`config.mk`:
```
export PLATFORM = ihp-sg13g2
export DESIGN_NAME = ip_rx
export DESIGN_NICKNAME = d
export VERILOG_FILES = /design/src/rtl/ip_rx.sv
export SDC_FILE = /design/constraint.sdc
export NUM_CORES = 1
export LEC_CHECK = 0
export BUFFER_PORTS_ARGS = -buffer_cell sg13g2_buf_2
export CORE_MARGIN = 20
export CORE_UTILIZATION = 40
export DETAILED_ROUTE_END_ITERATION = 7
export GPL_ROUTABILITY_DRIVEN = 0
export PLACE_DENSITY = 0.59
export SLEW_MARGIN = 40
export SYNTH_ARGS = -nofsm -noshare
export SYNTH_HDL_FRONTEND = slang
export SYNTH_SLANG_ARGS = --single-unit
```
`constraint.sdc`:
```
create_clock -name i_clk -period 2.3 [get_ports i_clk]
set_clock_uncertainty 0.1 [all_clocks]
set_input_delay 0.345 -clock i_clk [delete_from_list [all_inputs] [get_ports i_clk]]
set_output_delay 0.345 -clock i_clk [all_outputs]
set_load 0.005 [all_outputs]
```
`src/rtl/ip_rx.sv`:
```
// ip_rx: IPv4 receive layer. Checks the 20-byte header, strips it and realigns the payload for the UDP stage.
// Define IP_HDR_CHECKSUM_EN to also drop packets whose header checksum does not verify.
module ip_rx #(
  parameter logic [31:0] P_LOCAL_IP = 32'hC0A8_0164,
  parameter logic [7:0]  P_PROTOCOL = 8'd17
) (
  input  logic        i_clk,
  input  logic        i_rst,
  input  logic [31:0] i_dymanic_local_ip,
  input  logic        i_dymanic_local_valid,
  input  logic [63:0] s_axis_mac_data,
  input  logic [7:0]  s_axis_mac_keep,
  input  logic        s_axis_mac_last,
  input  logic        s_axis_mac_valid,
  output logic [63:0] m_axis_ip_data,
  output logic [55:0] m_axis_ip_user,
  output logic [7:0]  m_axis_ip_keep,
  output logic        m_axis_ip_last,
  output logic        m_axis_ip_valid
);

  typedef enum logic [2:0] {IDLE, HDR1, HDR2, PAYLOAD, FLUSH, DROP} state_t;

  state_t      state;
  logic [31:0] local_ip;
  logic [15:0] total_len;
  logic        hdr0_ok;
  logic [7:0]  protocol;
  logic [31:0] src_ip;
  logic [15:0] rem;        // payload bytes still owed downstream
  logic [31:0] prev_lo;    // low half of the previous beat, upper half of the next output beat
  logic [3:0]  flush_cnt;

  function automatic logic [7:0] lead_mask(input logic [3:0] n);
    logic [7:0] m;
    m = '0;
    for (int i = 0; i < 8; i++) if (4'(i) < n) m[7-i] = 1'b1;
    return m;
  endfunction

  logic [3:0]  in_bytes;
  logic [15:0] pay_len;
  logic [15:0] pay_beats;
  logic        dest_ok;
  logic        accept;
  logic        short_last;
  logic [3:0]  avail;
  logic [3:0]  end_cnt;
  logic [15:0] rem_next;
  logic [3:0]  tail_cnt;
  logic [3:0]  drop_cnt;
  logic        csum_ok;

`ifdef IP_HDR_CHECKSUM_EN
  logic [19:0] csum_acc;
  logic [19:0] csum_sum;
  logic [16:0] csum_f1;
  logic [15:0] csum_f2;

  function automatic logic [19:0] sum4(input logic [63:0] d);
    return 20'(d[63:48]) + 20'(d[47:32]) + 20'(d[31:16]) + 20'(d[15:0]);
  endfunction

  always_comb begin
    csum_sum = csum_acc + 20'(s_axis_mac_data[63:48]) + 20'(s_axis_mac_data[47:32]);
    csum_f1  = 17'(csum_sum[15:0]) + 17'(csum_sum[19:16]);
    csum_f2  = csum_f1[15:0] + 16'(csum_f1[16]);
    csum_ok  = (csum_f2 == 16'hFFFF);
  end
`else
  assign csum_ok = 1'b1;
`endif

  // NOTE: every signal gets a default at the top of the block, so no path leaves it unassigned (no latch).
  always_comb begin
    in_bytes = '0;
    for (int i = 0; i < 8; i++) in_bytes = in_bytes + {3'b0, s_axis_mac_keep[i]};
    pay_len    = total_len - 16'd20;
    pay_beats  = (pay_len + 16'd7) >> 3;
    dest_ok    = (s_axis_mac_data[63:32] == local_ip) || (s_axis_mac_data[63:32] == 32'hFFFF_FFFF);
    accept     = hdr0_ok && (protocol == P_PROTOCOL) && dest_ok && (total_len > 16'd20) && csum_ok;
    short_last = s_axis_mac_last && (in_bytes <= 4'd4);
    avail      = short_last ? 4'd4 + in_bytes : 4'd8;
    end_cnt    = (rem < {12'h0, avail}) ? rem[3:0] : avail;
    rem_next   = rem - 16'd8;
    tail_cnt   = (rem_next < {12'h0, in_bytes - 4'd4}) ? rem_next[3:0] : in_bytes - 4'd4;
    drop_cnt   = (rem < 16'd4) ? rem[3:0] : 4'd4;
  end

  // NOTE: all state is written with non-blocking assignments so every register samples pre-edge values.
  always_ff @(posedge i_clk) begin
    if (i_rst) begin
      // A reset mid-frame must not parse the frame's remaining beats as a fresh header.
      state           <= (s_axis_mac_valid && !s_axis_mac_last) ? DROP : IDLE;
      local_ip        <= P_LOCAL_IP;
      total_len       <= '0;
      hdr0_ok         <= 1'b0;
      protocol        <= '0;
      src_ip          <= '0;
      rem             <= '0;
      prev_lo         <= '0;
      flush_cnt       <= '0;
`ifdef IP_HDR_CHECKSUM_EN
      csum_acc        <= '0;
`endif
      m_axis_ip_data  <= '0;
      m_axis_ip_user  <= '0;
      m_axis_ip_keep  <= 8'hFF;
      m_axis_ip_last  <= 1'b0;
      m_axis_ip_valid <= 1'b0;
    end else begin
      if (i_dymanic_local_valid) local_ip <= i_dymanic_local_ip;
      m_axis_ip_valid <= 1'b0;
      m_axis_ip_last  <= 1'b0;
      case (state)
        IDLE, FLUSH: begin
          if (state == FLUSH) begin
            m_axis_ip_data  <= {prev_lo, 32'h0};
            m_axis_ip_keep  <= lead_mask(flush_cnt);
            m_axis_ip_last  <= 1'b1;
            m_axis_ip_valid <= 1'b1;
          end
          if (s_axis_mac_valid) begin
            total_len <= s_axis_mac_data[47:32];
            hdr0_ok   <= (s_axis_mac_data[63:56] == 8'h45) && (s_axis_mac_data[13:0] == 14'h0);
`ifdef IP_HDR_CHECKSUM_EN
            csum_acc  <= sum4(s_axis_mac_data);
`endif
            state     <= s_axis_mac_last ? IDLE : HDR1;
          end else begin
            state <= IDLE;
          end
        end
        HDR1: begin
          protocol <= s_axis_mac_data[55:48];
          src_ip   <= s_axis_mac_data[31:0];
`ifdef IP_HDR_CHECKSUM_EN
          csum_acc <= csum_acc + sum4(s_axis_mac_data);
`endif
          state    <= (!s_axis_mac_valid || s_axis_mac_last) ? IDLE : HDR2;
        end
        HDR2: begin
          if (!s_axis_mac_valid || s_axis_mac_last) begin
            state <= IDLE;
          end else if (accept) begin
            m_axis_ip_user <= {pay_beats, protocol, src_ip};
            prev_lo        <= s_axis_mac_data[31:0];
            rem            <= pay_len;
            if (pay_len <= 16'd4) begin
              m_axis_ip_data  <= {s_axis_mac_data[31:0], 32'h0};
              m_axis_ip_keep  <= lead_mask(pay_len[3:0]);
              m_axis_ip_last  <= 1'b1;
              m_axis_ip_valid <= 1'b1;
              state           <= DROP;
            end else begin
              state <= PAYLOAD;
            end
          end else begin
            state <= DROP;
          end
        end
        PAYLOAD: begin
          m_axis_ip_valid <= 1'b1;
          if (!s_axis_mac_valid) begin
            // Valid vanished: the previous beat was the frame end with all eight bytes enabled.
            m_axis_ip_data <= {prev_lo, 32'h0};
            m_axis_ip_keep <= lead_mask(drop_cnt);
            m_axis_ip_last <= 1'b1;
            state          <= IDLE;
          end else begin
            m_axis_ip_data <= {prev_lo, s_axis_mac_data[63:32]};
            prev_lo        <= s_axis_mac_data[31:0];
            if (rem <= {12'h0, avail} || short_last) begin
              m_axis_ip_keep <= lead_mask(end_cnt);
              m_axis_ip_last <= 1'b1;
              state          <= s_axis_mac_last ? IDLE : DROP;
            end else begin
              m_axis_ip_keep <= 8'hFF;
              rem            <= rem_next;
              if (s_axis_mac_last) begin
                flush_cnt <= tail_cnt;
                state     <= FLUSH;
              end
            end
          end
        end
        DROP: begin
          if (!s_axis_mac_valid || s_axis_mac_last) state <= IDLE;
        end
        default: state <= IDLE;
      endcase
    end
  end

endmodule

```
==> results.md, run 1 <==
* Cell family with most CP delay: simple AND/OR/NAND/NOR gates
* DIE HEIGHT at 291.4 um
* Worst r2r src: local_ip[6]$_SDFFE_PP1P_
* Crit path buf inv count at 7
* Ratio of cells with drive above 1 in the final layout at 16.90%
* Crit Path Class: input port to register
* Full die area at 84890 um2
* Synth top area cells: dfrbpq_1 53%, a21oi_1 8.4%, nand2_1 7.3%
* Status: completed
* P_sw at 1.930 mW
* Arr. time, crit path at 2.29 ns
* Crit path cell chain: buf_2 -> nand4_1 -> or4_1 -> nor4_1 -> nand4_1 -> o21ai_1 -> nand3_1 -> buf_4 -> buf_8 -> nor3_2 -> a221oi_1 -> buf_4 -> buf_8 -> buf_1 -> buf_1 -> a21oi_1 -> nor2_1
* Sequential fraction of the synthesis area at 52.53%
* NumNets Final at 2341
* Hold crit path type: input port to register
* Vias at 12.17k
* HP Start: i_dymanic_local_ip[11]
* Synth cell count leaders: 271 x dfrbpq_1, 255 x nand2_1, 233 x a21oi_1
* Core Region at 61680 um2
* Util after Layout at 52.89%
* Slew Viols, Final at 0
* Worst vdd ir at 0.02162 V
* Top-area cell type share of the netlist area at 52.53%
* Final worst slack at 0.1046 ns
* DP Cell Count at 2177
* Post-DP HPWL at 46820 um
* Starting density of the core at 40.97%
* Synthesized netlist cell count at 1572
* Critical Path Source Type: input port
* Number of global-route vias before repair at 12.97k
* Cell Area, Placed at 30240 um2
* Fin Hold WS at 0.1136 ns
* Number of buffers created by CTS at 43
* Wire per inst at 25.91 um
* Top cell type by total area after synthesis: dfrbpq_1
* Worst-Margin Slew at 0.4524 ns
* GRT overflow at 0
* Clock slew at reported path FFs at 0.03 ns
* P_int at 9.567 mW
* Finished Cell Area at 32620 um2
* Crit. End Element: register
* Most common cell in the netlist: dfrbpq_1
* Clock Tree Root: buf_8
* Comb pwr share at 6.5%
* Hold endpoint: local_ip[11]$_SDFFE_PP0P_
* Pleak at 1985 nW
* Clock tree buffer depth at 3
* Cell depth of the worst flop-to-flop path at 16
* Post-DRT Antenna Nets at 0
* FMAX at 455.5 MHz
* Yosys warning total at 1
* # IOs at 239
* Hold path depth at 3
* Switching part of the total at 16.78%
* Total Power at 11.50 mW
* Min Clock Period, post-route at 2.195 ns
* Sequential share of power at 56.6%
* H-tree levels at 3
* Yosys cell types at 36
* Synthesized cell area at 25270 um2
* Placement Setup Slack at -0.2304 ns
* Critical Path RT at 2.39 ns
* P per Cell Area at 352.5 nW/um2
* Worst reg2reg endpoint: m_axis_ip_data[63]$_SDFFE_PP0P_
* Critical path's slowest cell: or4_1
* Endpoints failing hold at 0
* Crit path max fanout at 7
* FP Rows at 65
* TritonCTS Sinks at 271
* Pre-antenna DRT Iters at 4
* Worst-skew pair later-pin latency at 0.31 ns
* Number of max-cap violations at 0
* Setup TNS at 0 ns
* Overall Global Routing Usage at 8.805%
* Reg2Reg Setup Slack at 0.14 ns
* Die width at 291.4 um
* Max-fanout violation count at 0
* Max-slew headroom at 81.96%
* Multi-input logic area at 10720 um2
* WL final at 57970 um
* Max stage delay on crit path at 0.24 ns
* Clock power frac at 36.9%
* Initial antenna violation count at 0
* N_diodes at 0
* Largest net degree at the start of global routing at 9
* Number of port buffers at 235
* Vias per cell at 5.442
* Area grow syn2layout at 29.08%
* Yosys reg bits at 271
* Top_reg_cell synth: dfrbpq_1
* Stages on the worst setup path at 17
* RSZ-0062 raised after global routing: yes
* CTS tree: done
* Avg Cell Area, Syn at 16.08 um2
* Final Setup Violations at 0
* Fin cells at 2237
* Flip-flop and latch area at 13280 um2
* # fillers at 3550
* DRC viols at 0
* First DRT Iteration DRCs at 503
* Post-cts hold buffer count at 0
* Crit share post-route at 95.45%
* Tapcells at 0
* First-pass GRT wire length at 88290 um
-- cell usage in the layout (no fill, tap or decap), types with 3 or more instances in the layout --
master,count
buf_2,260
nand2_1,252
nor2b_1,11
and3_1,8
buf_8,32
a21oi_1,229
or2_1,12
nor3_1,27
nand4_1,15
buf_16,42
dfrbpq_1,269
buf_4,14
xnor2_1,21
nor2_1,159
nand3b_1,5
and4_1,4
inv_1,19
a22oi_1,38
nor2_2,11
tiehi,271
nand2b_1,51
or4_1,9
nor4_1,19
or3_1,3
mux2_1,34
nand2_2,3
xor2_1,39
and2_1,82
a21oi_2,7
o21ai_1,46
buf_1,181
a21o_1,8
nand3_1,37
a221oi_1,7
tielo,3
-- layout make-up --
cell class	instances	share of cell area, %
clock inverter	1	0.01669
inverter	18	0.3003
timing repair buffer	480	13.82
multi-input combinational	1144	32.85
tie	274	6.096
sequential	271	40.71
clock buffer	49	6.212
-- worst max-delay path by stage --
stage                     slack, ns                      start                              end
after CTS                      0.09  local_ip[13]$_SDFFE_PP0P_  m_axis_ip_user[40]$_SDFFE_PP0P_
after global routing          -0.03   local_ip[6]$_SDFFE_PP1P_             rem[11]$_SDFFE_PP0P_
after detailed placement      -0.23        s_axis_mac_data[54]  m_axis_ip_user[40]$_SDFFE_PP0P_
final                          0.10        s_axis_mac_data[61]  m_axis_ip_data[63]$_SDFFE_PP0P_
after global placement        -0.17        s_axis_mac_data[60]  m_axis_ip_user[42]$_SDFFE_PP0P_
after floorplan                0.16         s_axis_mac_keep[1]        flush_cnt[0]$_SDFFE_PP0P_
-- flip-flops by register name, summed over array words and instances, names as in the netlist --
register,cells
protocol,8
m_axis_ip_valid,1
rem,16
prev_lo,32
flush_cnt,4
m_axis_ip_user,53
m_axis_ip_last,1
local_ip,32
hdr0_ok,1
m_axis_ip_keep,8
state,3
total_len,16
m_axis_ip_data,64
src_ip,32
-- metal layers --
layer,routed length (um),GRT usage [%],vias up
Metal5,0,0,-
Metal4,948,0.05061,0
Metal3,26500,14.80,133
Metal2,30520,20.98,5497
Metal1,-,-,6544
-- power groups by stage --
| stage | sequential (mW) | clock [mW] | combinational, mW |
|---|---|---|---|
| 6_report | 6.51 | 4.25 | 0.742 |
| 5_1_grt | 6.51 | 4.47 | 0.832 |
| 4_1_cts | 6.51 | 4.30 | 0.722 |
| 3_5_place_dp | 6.56 | 0 | 0.719 |
| 3_3_place_gp | 6.56 | 0 | 0.712 |
| 2_1_floorplan | 6.54 | 0 | 0.463 |
-- cell families after synthesis --
logic type	synth area share, %
AND/OR/NAND/NOR	23.35
other	0.05744
buffers and inverters	5.421
multiplexers	2.520
AO/OA/AOI/OAI	12.67
flip-flops	52.53
XOR/XNOR	3.446
-- worst min-delay path, cell delays in order --
cell     delay (ns)
buf_2          0.06
nand2_1        0.03
a21oi_1        0.05
-- timing repair --
action,in CTS,in global routing
setup endpoints to repair,0,122
resized for setup,0,44
setup buffers,0,10
Note: power is estimated with default switching activity, not from simulation.
==> run 2: changes to the inputs <==
--- a/config.mk
+++ b/config.mk
@@ -11,6 +11,7 @@
 export DETAILED_ROUTE_END_ITERATION = 7
 export GPL_ROUTABILITY_DRIVEN = 0
 export PLACE_DENSITY = 0.59
+export SKIP_CTS_REPAIR_TIMING = 1
 export SLEW_MARGIN = 40
 export SYNTH_ARGS = -nofsm -noshare
 export SYNTH_HDL_FRONTEND = slang
==> constraint.sdc (replaced) <==
create_clock -name i_clk -period 2.6 [get_ports i_clk]
set_clock_uncertainty 0.1 [all_clocks]
set_input_delay 0.39 -clock i_clk [delete_from_list [all_inputs] [get_ports i_clk]]
set_output_delay 0.39 -clock i_clk [all_outputs]
set_load 0.005 [all_outputs]
==> run 2 against run 1 <==
Against the previous run:
- global-route usage down 0.15 points
- clock-buffer cell count unchanged
- hold slack better by 0.045 ns
- setup slack better by 0.19 ns
==> results.md, run 2 (synthesized netlist as in run 1, its figures left out) <==
* Status: completed (unchanged)
* Post-DP HPWL at 46000 um (was 46820 um)
* DRC viols at 0 (unchanged)
* Wire per inst at 26.48 um (was 25.91 um)
* Setup TNS at 0 ns (unchanged)
* DIE HEIGHT at 291.4 um (unchanged)
* Area grow syn2layout at 24.45% (was 29.08%)
* Metal3 wire length at 26720 um (was 26500 um)
* Number of global-route vias before repair at 12.44k (was 12.97k)
* Final Setup Violations at 0 (unchanged)
* Worst vdd ir at 0.005644 V (was 0.02162 V)
* Worst-Margin Slew at 0.5585 ns (was 0.4524 ns)
* Util after Layout at 50.99% (was 52.89%)
* Metal2 Routed Length at 29480 um (was 30520 um)
* Core Region at 61680 um2 (unchanged)
* Critical Path RT at 2.68 ns (was 2.39 ns)
* Number of max-cap violations at 0 (unchanged)
* H-tree levels at 3 (unchanged)
* Top reg by flops: m_axis_ip_data (unchanged)
* N_diodes at 0 (unchanged)
* # IOs at 239 (unchanged)
* Pleak at 2032 nW (was 1985 nW)
* Biggest regs: m_axis_ip_data x64, m_axis_ip_user x53 (unchanged)
* Clock tree buffer depth at 3 (unchanged)
* Crit share post-route at 88.66%
* Largest net degree at the start of global routing at 9 (unchanged)
* Slew Viols, Final at 0 (unchanged)
* Pre-antenna DRT Iters at 4 (unchanged)
* Vias per cell at 5.492 (was 5.442)
* TritonCTS Sinks at 271 (unchanged)
* WL final at 56980 um (was 57970 um)
* Crit Path Class: register to register (was input port to register)
* CTS tree: done (unchanged)
* Full die area at 84890 um2 (unchanged)
* P per Cell Area at 322.2 nW/um2 (was 352.5 nW/um2)
* Vias at 11.82k (was 12.17k)
* Highest-count cells in the layout ignoring fill and taps: 271 x dfrbpq_1, 271 x tiehi, 255 x nand2_1, 245 x buf_2, 233 x a21oi_1 (was 271 x tiehi, 269 x dfrbpq_1, 260 x buf_2, 252 x nand2_1, 229 x a21oi_1)
* Die width at 291.4 um (unchanged)
* Endpoints failing hold at 0 (unchanged)
* Tapcells at 0 (unchanged)
* FMAX at 433.8 MHz
* GRT overflow at 0 (unchanged)
* Min Clock Period, post-route at 2.305 ns
* Max-slew headroom at 77.73% (was 81.96%)
* Max-fanout violation count at 0 (unchanged)
* Critical Path Source Type: register (was input port)
* Worst-skew pair later-pin latency at 0.31 ns (about the same)
* Clock Tree Root: buf_8 (unchanged)
* Ratio of cells with drive above 1 in the final layout at 14.50% (was 16.90%)
* Arr. time, crit path at 2.39 ns (was 2.29 ns)
* Hold crit path type: input port to register (unchanged)
* RSZ-0062 raised after global routing: no (was yes)
* WL Metal4 at 784 um (was 948 um)
* FP Rows at 65 (unchanged)
* Crit path max fanout at 8 (was 7)
* Number of port buffers at 235 (unchanged)
* Clock slew at reported path FFs at 0.03 ns (about the same)
* First-pass GRT wire length at 86410 um (was 88290 um)
* Starting density of the core at 40.97% (unchanged)
* Crit. End Element: register (unchanged)
* NumNets Final at 2256 (was 2341)
* Initial antenna violation count at 0 (unchanged)
* Post-DRT Antenna Nets at 0 (unchanged)
* Max reg flops at 64 (unchanged)
* Overall Global Routing Usage at 8.653% (was 8.805%)
* First DRT Iteration DRCs at 493 (was 503)
* Number of buffers created by CTS at 43 (unchanged)
==> run 2: changes by cell type in the layout (fill, tap and decap cells not counted), moves of 3 or more <==
| cell | previous run | this run |
|---|---|---|
| a21oi_1 | 229 | 233 |
| a21oi_2 | 7 | 3 |
| buf_1 | 181 | 138 |
| buf_2 | 260 | 245 |
| buf_4 | 14 | 7 |
| buf_8 | 32 | 14 |
| nand2_1 | 252 | 255 |
| nand2_2 | 3 | 0 |
| nor2_1 | 159 | 170 |
| nor2_2 | 11 | 0 |
==> run 2: power breakdown <==
part | total [mW] | internal, mW | switching (mW)
sequential | 5.76 | 5.72 | 0.0395
clock | 3.77 | 2.48 | 1.29
combinational | 0.603 | 0.222 | 0.380
==> run 2: path summary, 6_finish.rpt <==
path         cells after the start  slack (ns)                         endpoint                            start
min reg2reg                      1        0.17  m_axis_ip_user[34]$_SDFFE_PP0P_  m_axis_ip_user[34]$_SDFFE_PP0P_
max                             13        0.29  m_axis_ip_data[32]$_SDFFE_PP0P_        total_len[3]$_SDFFE_PP0P_
min                              3        0.16        local_ip[13]$_SDFFE_PP0P_           i_dymanic_local_ip[13]
max reg2reg                     13        0.29  m_axis_ip_data[32]$_SDFFE_PP0P_        total_len[3]$_SDFFE_PP0P_
==> run 2: per-stage QoR <==
stage | setup WS [ns] | std cells | power [mW] | area (um2) | hold slack [ns]
6_report | 0.2949 | 2152 | 10.14 | 31450 | 0.1587
2_1_floorplan | 0.4146 | 1844 | 6.197 | 27250 | 0.1625
3_3_place_gp | -0.02829 | 2102 | 6.400 | 29420 | 0.1628
4_1_cts | 0.2513 | 2152 | 10.17 | 31450 | 0.1298
3_5_place_dp | -0.06372 | 2102 | 6.404 | 29420 | 0.1636
5_1_grt | 0.04110 | 2152 | 10.40 | 31450 | 0.1303
==> run 2: worst max-delay path: stages (launching register included) <==
cell	delay [ns]
dfrbpq_1	0.23
o21ai_1	0.19
nand3b_1	0.21
nor2_1	0.20
o21ai_1	0.14
nand3_1	0.11
nor3_2	0.08
a221oi_1	0.28
buf_4	0.21
buf_4	0.13
buf_2	0.13
nor2_1	0.05
a21oi_1	0.07
nor2_1	0.04
==> run 2: area by class of cell <==
type                       instances  area, um2
clock buffer                      49       2027
clock inverter                     1      5.443
fill                            3641      30230
inverter                          18      97.98
multi-input combinational       1144      10610
sequential                       271      13280
tie                              274       1989
timing repair buffer             395       3444
==> run 2: per-layer routing <==
metal	up-vias	share of wire, %	track usage [%]
Metal1	6377	-	-
Metal2	5307	52	20.34
Metal3	135	47	14.73
Metal4	0	1.4	0.1012
Metal5	-	0	0
